## src/rtl/coin_acceptor.sv

```systemverilog
// Coin acceptor front end: synchronizes and debounces the coin-slot and arm sensors,
// keeps a saturating credit balance and issues one-cycle unlock, push and reject pulses.
module coin_acceptor #(
  parameter int unsigned DEBOUNCE_CYCLES = 4,
  parameter int unsigned FARE            = 3
) (
  input  logic       clk,
  input  logic       reset,
  input  logic       coin_raw,
  input  logic [1:0] coin_value,
  input  logic       push_raw,
  output logic       coin,
  output logic       push,
  output logic [3:0] credit,
  output logic       reject
);

  localparam logic [7:0] CNT_LAST   = 8'(DEBOUNCE_CYCLES - 1);
  localparam logic [4:0] FARE_U     = 5'(FARE);
  localparam logic [4:0] CREDIT_MAX = 5'd15;

  typedef enum logic [1:0] {ST_IDLE, ST_CREDIT, ST_VEND, ST_GAP} state_t;

  // Bit 0 carries the coin slot, bit 1 the turnstile arm.
  logic [1:0] raw_s1_q;
  logic [1:0] raw_s2_q;
  logic [1:0] val_s1_q;
  logic [1:0] val_s2_q;
  logic [1:0] rise;

  always_ff @(posedge clk or posedge reset) begin
    if (reset) begin
      raw_s1_q <= '0;
      raw_s2_q <= '0;
      val_s1_q <= '0;
      val_s2_q <= '0;
    end else begin
      raw_s1_q <= {push_raw, coin_raw};
      raw_s2_q <= raw_s1_q;
      val_s1_q <= coin_value;
      val_s2_q <= val_s1_q;
    end
  end

  for (genvar gi = 0; gi < 2; gi++) begin : g_debounce
    logic [7:0] cnt_q;
    logic       level_q;
    logic       level_prev_q;

    always_ff @(posedge clk or posedge reset) begin
      if (reset) begin
        cnt_q        <= '0;
        level_q      <= 1'b0;
        level_prev_q <= 1'b0;
      end else begin
        level_prev_q <= level_q;
        if (raw_s2_q[gi] == level_q) begin
          cnt_q <= '0;
        end else if (cnt_q == CNT_LAST) begin
          cnt_q   <= '0;
          level_q <= raw_s2_q[gi];
        end else begin
          cnt_q <= cnt_q + 8'd1;
        end
      end
    end

    assign rise[gi] = level_q & ~level_prev_q;
  end

  logic       coin_evt;
  logic       push_evt;
  logic [4:0] units_d;
  logic [4:0] sum_raw_d;
  logic [4:0] sum_d;
  logic       reject_d;
  logic       accept_d;
  logic       fare_met_d;

  state_t     state_q;
  logic [3:0] credit_q;
  logic       coin_q;
  logic       push_q;
  logic       reject_q;

  assign coin_evt = rise[0];
  assign push_evt = rise[1];

  always_comb begin
    units_d = 5'd0;
    case (val_s2_q)
      2'b01:   units_d = 5'd1;
      2'b10:   units_d = 5'd2;
      2'b11:   units_d = 5'd5;
      default: units_d = 5'd0;
    endcase
    sum_raw_d  = {1'b0, credit_q} + units_d;
    // Invalid denominations and overflowing coins are refused outright, never wrapped.
    reject_d   = coin_evt && ((units_d == 5'd0) || (sum_raw_d > CREDIT_MAX));
    accept_d   = coin_evt && !reject_d;
    sum_d      = accept_d ? sum_raw_d : {1'b0, credit_q};
    fare_met_d = (sum_d >= FARE_U);
  end

  always_ff @(posedge clk or posedge reset) begin
    if (reset) begin
      state_q  <= ST_IDLE;
      credit_q <= '0;
      coin_q   <= 1'b0;
      push_q   <= 1'b0;
      reject_q <= 1'b0;
    end else begin
      push_q   <= push_evt;
      reject_q <= reject_d;
      coin_q   <= 1'b0;
      case (state_q)
        ST_VEND: begin
          credit_q <= sum_d[3:0];
          state_q  <= ST_GAP;
        end
        // GAP re-evaluates the balance, so a vend can never directly follow a vend.
        ST_GAP: begin
          if (fare_met_d) begin
            credit_q <= 4'(sum_d - FARE_U);
            state_q  <= ST_VEND;
            coin_q   <= 1'b1;
          end else begin
            credit_q <= sum_d[3:0];
            state_q  <= (sum_d == 5'd0) ? ST_IDLE : ST_CREDIT;
          end
        end
        default: begin
          if (accept_d && fare_met_d) begin
            credit_q <= 4'(sum_d - FARE_U);
            state_q  <= ST_VEND;
            coin_q   <= 1'b1;
          end else begin
            credit_q <= sum_d[3:0];
            state_q  <= (sum_d == 5'd0) ? ST_IDLE : ST_CREDIT;
          end
        end
      endcase
    end
  end

  assign coin   = coin_q;
  assign push   = push_q;
  assign credit = credit_q;
  assign reject = reject_q;

endmodule

```

## config.mk

```make
export PLATFORM = ihp-sg13g2
export DESIGN_NAME = coin_acceptor
export DESIGN_NICKNAME = d
export VERILOG_FILES = /design/src/rtl/coin_acceptor.sv
export SDC_FILE = /design/constraint.sdc
export NUM_CORES = 1
export LEC_CHECK = 0
export BUFFER_PORTS_ARGS = -buffer_cell sg13g2_buf_2
export CORE_MARGIN = 20
export CORE_UTILIZATION = 55
export DETAILED_ROUTE_END_ITERATION = 7
export PLACE_DENSITY = 0.76
export SLEW_MARGIN = 15
export SYNTH_ARGS = -nofsm -noshare
export SYNTH_HDL_FRONTEND = slang
export SYNTH_SLANG_ARGS = --single-unit
```

## constraint.sdc

```tcl
create_clock -name clk -period 1.3 [get_ports clk]
set_input_delay 0 -clock clk [delete_from_list [all_inputs] [get_ports clk]]
set_output_delay 0 -clock clk [all_outputs]
set_load 0.1 [all_outputs]
```

Yosys cells after proc, flatten, opt, wreduce, memory -nomap -nowiden --
Cells that the tools add are included.
Word-level totals: register bits 37, output and inout port bits 7, logic and storage cells 61
Cells by class: add/subtract/negate cells 4, magnitude comparators 2, equal/unequal tests 9, multiplexer cells 16, bitwise logic cells 6, reductions and logical operators 9
Operators by type and width (number):
- 2-to-1 mux 8 bit | 4
- adder 8 x 1 -> 8 bit, second input constant | 2
- equality test 8 x 2 -> 1 bit, second input constant | 2
- zero test 5 bit | 2
- one-hot mux 3 bit (3 select lines) | 1
- equality test 2 bit, second input constant | 4
- 2-to-1 mux 4 bit | 2
- one-hot mux 4 bit (2 select lines) | 1
- adder 4 x 5 -> 5 bit | 1
- greater-or-equal comparator 5 x 2 -> 1 bit, second input constant | 1
- greater-than comparator 5 x 4 -> 1 bit, second input constant | 1
- 2-to-1 mux 5 bit | 1
- 2-to-1 mux 2 bit | 2
- NOT 1 bit | 4
- one-hot mux 2 bit (2 select lines) | 1
- AND reduction 2 bit | 2
- subtractor 4 x 2 -> 4 bit, second input constant | 1
- logical AND 1 bit | 3
- 2-to-1 mux 1 bit | 3
- bitwise AND 1 bit | 2
- equality test 1 bit | 2
- equality test 2 x 1 -> 1 bit, second input constant | 1
- one-hot mux 1 bit (2 select lines) | 1
- zero test 1 bit | 1
- logical OR 1 bit | 1

Longest topological paths before layout --
depth in word-level cells 13, depth in mapped cells 8

Worst setup path before layout --
Ideal clock, no wire load.
path kind flip-flop to flip-flop, from register credit_q[1], in the netlist credit[1], to register credit_q[1], in the netlist credit[1], arrival 1.366 ns, slack -0.189 ns, cell stages (with the launch flop) 9, path buffers 2, cell sequence dfrbpq_1 > buf_8 > and2_1 > a221oi_1 > buf_2 > and3_2 > mux2_2 > nand2_2 > mux2_1
On the way: cells in the longest elaborated chain, start to end 11, elaborated cells between the ends (all ways) 13, classes of those cells add/sub (2); order compare (2); mux (4); reduce/logical (5)
Ends and longest elaborated chain:
- from (decl) | RTL line 81 | logic [3:0] credit_q;
- from (signal assigned) | RTL line 118 | credit_q <= sum_d[3:0];
- from (signal assigned) | RTL line 124 | credit_q <= 4'(sum_d - FARE_U);
- from (signal assigned) | RTL line 128 | credit_q <= sum_d[3:0];
- adder 4 x 5 -> 5 bit | RTL line 97 | sum_raw_d = {1'b0, credit_q} + units_d;
- greater-than comparator 5 x 4 -> 1 bit | RTL line 99 | reject_d = coin_evt && ((units_d == 5'd0) || (sum_raw_d > CREDIT_MAX));
- logical OR 1 bit | RTL line 99
- logical AND 1 bit | RTL line 99
- zero test 1 bit | RTL line 100 | accept_d = coin_evt && !reject_d;
- logical AND 1 bit | RTL line 100
- 2-to-1 mux 5 bit | RTL line 101 | sum_d = accept_d ? sum_raw_d : {1'b0, credit_q};
- greater-or-equal comparator 5 x 2 -> 1 bit | RTL line 102 | fare_met_d = (sum_d >= FARE_U);
- logical AND 1 bit | RTL line 133 | if (accept_d && fare_met_d) begin
- 2-to-1 mux 4 bit | RTL line 133
- one-hot mux 4 bit (2 select lines) * | RTL line 116 | case (state_q)
Every way passes the cells marked *; elsewhere a longest branch is shown, timed or not. A chain may end at the register's enable or synchronous reset.

Final worst setup path --
from register val_s2_q[1], to register state_q[0]
On the way: cells in the longest elaborated chain, start to end 13, elaborated cells between the ends (all ways) 19, classes of those cells add/sub (1); order compare (2); eq/ne (3); mux (6); reduce/logical (7)
Ends and longest elaborated chain:
- from (decl) | RTL line 28 | logic [1:0] val_s2_q;
- from (signal assigned) | RTL line 41 | val_s2_q <= val_s1_q;
- equality test 2 bit or equality test 2 x 1 -> 1 bit (tied branches) | RTL line 91 | case (val_s2_q)
- one-hot mux 3 bit (3 select lines) * | RTL line 91
- adder 4 x 5 -> 5 bit | RTL line 97
- greater-than comparator 5 x 4 -> 1 bit | RTL line 99
- logical OR 1 bit | RTL line 99
- logical AND 1 bit | RTL line 99
- zero test 1 bit | RTL line 100
- logical AND 1 bit | RTL line 100
- 2-to-1 mux 5 bit | RTL line 101
- greater-or-equal comparator 5 x 2 -> 1 bit or zero test 5 bit (tied branches) | RTL line 102, 129, 139
- logical AND 1 bit or 2-to-1 mux 1 bit (tied branches) | RTL line 133, 129, 139
- 2-to-1 mux 2 bit (on tied branches) | RTL line 133, 123
- one-hot mux 2 bit (2 select lines) * | RTL line 116
- to (signal assigned) | RTL line 129 | state_q <= (sum_d == 5'd0) ? ST_IDLE : ST_CREDIT;
- to (signal assigned) | RTL line 139 | state_q <= (sum_d == 5'd0) ? ST_IDLE : ST_CREDIT;
- to (decl) | RTL line 80 | state_t state_q;
Marked as above.

==> results list <==
- Num ports: 13
- Counting I/O delays and the setup requirement, the final critical path takes roughly 1300 ps.
* Die Outline Area: around 0.014 mm²
- Routed signal wires occupy layers up through Metal4.
* Gr usage total: 0.0513
- Violated checks: setup timing
* Metal2 wire length: 2660 µm
- Leading cell type in the layout, fill and taps excluded: dfrbpq_1
* Overall die height: approximately 120 µm
* Setup ws final: -3.07 ps
* Largest cells by area after synthesis: dfrbpq_1 57%, nor2_1 5.9%, xnor2_1 5.0%
- Post-route non-filler standard cell count: about 220
* Combinational share of power: 0.309
- In this run, synthesis produced a sequential element count of 37.
- Maximum clock insertion buffer count: 2
- Dominant combinational cell family by area after synthesis: simple AND/OR/NAND/NOR gates
- The share of total power dissipated in the clock network is 0.150.
- Summed over all cells, the static leakage comes to around 130 nW.
- Fraction of final layout cells sized beyond drive strength 1: 0.161
* Max Clk Rate: 767 MHz
- Yosys cell types: 31
- The internal power of the cells totals about 2.6 mW.
- Dividing the detail-routed via count by the number of cells gives around 6.2.
* Die W: between 100 and 150 µm
* Initial cell density of the core: 0.589
* Pre-antenna DRT Iters: 4
* Tapcell count: 0
- The biggest area contributor in the post-synthesis netlist is dfrbpq_1.
- Gate count after technology mapping: 175
* Post-synthesis share of cell area spent on xor and xnor gates: 0.0770
- Max-cap violations: 0
* Std-Cell Rows: 19
- DR iter-0 viols: 56
- After the last flow step, the layout net total stands at 224.
- Wires add up to roughly 4900 µm.
- Share of the synthesized area in the top cell type: 0.565
- Clock H-tree levels: 3
* Worst clock skew: 4.75 ps
- Wire length of the first global-routing pass: between 7000 and 8000 µm
* # diodes: 0
- Final setup vio count: 1
- Clock buffer count from CTS: 9
* Min-Delay Path Class: input pin to asynchronous set/reset pin
- After detailed routing, the number of remaining DRC violations is 0.
- Crit path kind: flop to flop
* Initial antenna violation count: 0
- After detailed routing, the average wire length per cell comes to 21.8 µm.
* Element type at the critical path end: flop
- The worst pin sits at a relative slew slack of 0.865.
- In this run the power density over the cells is 992 mW/mm².
- Largest net degree at the start of global routing: 9
* Final-report max-slew violation count: 0
* Post-synthesis average cell area: roughly 18 µm²
- Routability-driven placement congestion ratio: a little over 0.5
* Number of fill cells in the layout: between 200 and 300
- Final count of hold timing violations: 0
* Worst hold slack: between 90 and 100 ps
* Setup crit start kind: flop
* Number of max-fanout violations in the final report: 0
- Clock-pin slew was measured on the worst setup and hold paths at 40 ps.
- Area Growth Syn to Fin: 15.9%
- Switching Power: 1.10 mW
* Routed length on Metal4: between 300 and 400 µm
- Arrival @ worst endpoint: about 1400 ps
* Most frequent cells in the layout: 31 x dfrbpq_1, 26 x nor2_1, 21 x buf_1, 13 x buf_2
- CTS placed an instance of buf_4 at the clock tree root.
- Total congestion overflow: 0
* Footprint of the multi-input gates: around 0.0013 mm²
- Area fraction in compound gates after synthesis: 0.0718
* HPWL after DPL: about 3400 µm
- Vias in the first global route: about 1,300
- TritonCTS built the clock tree.
- Of the post-synthesis cell area, the part taken by muxes is 0.0289.
- Flip-flop cell with the highest count after synthesis: dfrbpq_1
* Switching share of power: 0.297
* Sequential cell area: approximately 0.0018 mm²
- Overall via count from detail_route: 1,383
* Net Count, Synth: 181
- Amount of wire on Metal3 after detailed routing: roughly 1900 µm
* Reg power frac: 0.542
- The run finished, with violations left.
* Period utilisation layout: 1.00
- For this run, the number of Yosys warnings is 1.
- After floorplanning, the core was sized to cover 0.00545 mm².
- CTS saw 37 sinks.
- RSZ-0062 raised after global routing: true
- At the pin with the least slew margin, the transition time is around 340 ps.
* Insertion delay to the later sink of the worst-skew pair: around 220 ps
* # placed instances: a little under 200
- The cell area that synthesis handed to floorplanning was 0.00321 mm².
- The share of the Yosys chip area taken by registers is 0.565.
- Overall power consumption after layout is estimated at 3.69 mW.
- Simple logic cell fraction of the synthesized area: 0.219
- Number of port buffers: 12
- Peak ir drop on the vdd network: 6.19 mV
- Largest fanout of any net on the critical path: 7
- Number of nets with antenna violations after detailed routing: 0
- At the worst endpoint, the required time is 1400 ps.
==> path summary, 6_finish.rpt <==
path	cells past startpoint	startpoint	slack (ps)	end
max in group asynchronous	4	reset	810	coin
min in group clk	0	raw_s1_q[1]	200	raw_s2_q[1]
worst max-delay path	8	val_s2_q[1]	-3	state_q[0]
worst min register to register	0	raw_s1_q[1]	200	raw_s2_q[1]
worst max register to register	8	val_s2_q[1]	-3	state_q[0]
worst min-delay path	2	reset	90	g_debounce[1].cnt_q[6]
==> through the flow <==
stage	setup slack, ps	TNS, ps	utilization	cell area [µm²]
after floorplan	-34.9	-74.0	-	3210
after global placement	62.4	0	0.617	3360
after detailed placement	6.24	0	0.617	3360
after CTS	6.87	0	0.661	3600
after global routing	-67.4	-298	0.682	3720
final	-3.07	-3.07	0.682	3720
==> cells in the mapped netlist, types with 3 or more instances <==
cell,number
inv_1,9
nor4_1,5
buf_2,3
a22oi_1,3
dfrbpq_1,37
a21o_1,4
o21ai_1,6
nor2_1,26
nand2_1,7
and2_1,6
mux2_1,4
a21oi_1,7
xor2_1,6
nand3_1,12
xnor2_1,11
nor2b_1,5
nand4_1,4
==> kinds of logic after synthesis <==
| kind of cell | Yosys count |
|---|---|
| simple gates | 79 |
| flops | 37 |
| mux | 5 |
| buf+inv | 15 |
| compound gates | 22 |
| xor+xnor | 17 |
==> power by group through the flow <==
stage          clock, mW  sequential (mW)  combinational [mW]
4_1_cts            0.572             1.99                1.07
3_3_place_gp           0             1.99                1.02
2_1_floorplan          0             2.25               0.602
3_5_place_dp           0             2.01                1.05
6_report           0.552             2.00                1.14
5_1_grt            0.615             2.01                1.22
==> metal layers <==
layer | track usage | up-vias
Metal3 | 0.0742 | 60
Metal2 | 0.139 | 604
Metal4 | 0 | 0
Metal1 | - | 719
Metal5 | 0 | -
==> critical path, stage by stage, from the launching register on <==
cell and delay [ps]:
dfrbpq_2 210, buf_1 90, and2_1 80, a221oi_1 160
buf_2 150, nand3_1 110, xnor2_1 170, nor4_1 170
nor2_1 70
==> layout make-up <==
class,count,share of cell area
timing repair buffer,38,0.105
clock inverter,3,0.00439
sequential,37,0.491
multi-input combinational,123,0.343
inverter,9,0.0132
clock buffer,13,0.0430
==> flip-flops by register name, summed over array words and instances, names as in the netlist <==
signal / flops
coin: 1
credit: 4
g_debounce.cnt_q: 16
g_debounce.level_prev_q: 2
g_debounce.level_q: 2
push: 1
raw_s1_q: 2
raw_s2_q: 2
reject: 1
state_q: 2
val_s1_q: 2
val_s2_q: 2
==> what timing repair did <==
item                                    4_1_cts  5_1_grt
gates cloned                                  0        0
hold endpoints to repair                      4        0
setup buffers                                 0        7
resized for setup                             0       12
endpoints found under the setup margin        1        6
pin swaps                                     2        6
hold buffers                                  4        0
No activity file was read; power rests on OpenSTA's default activity.
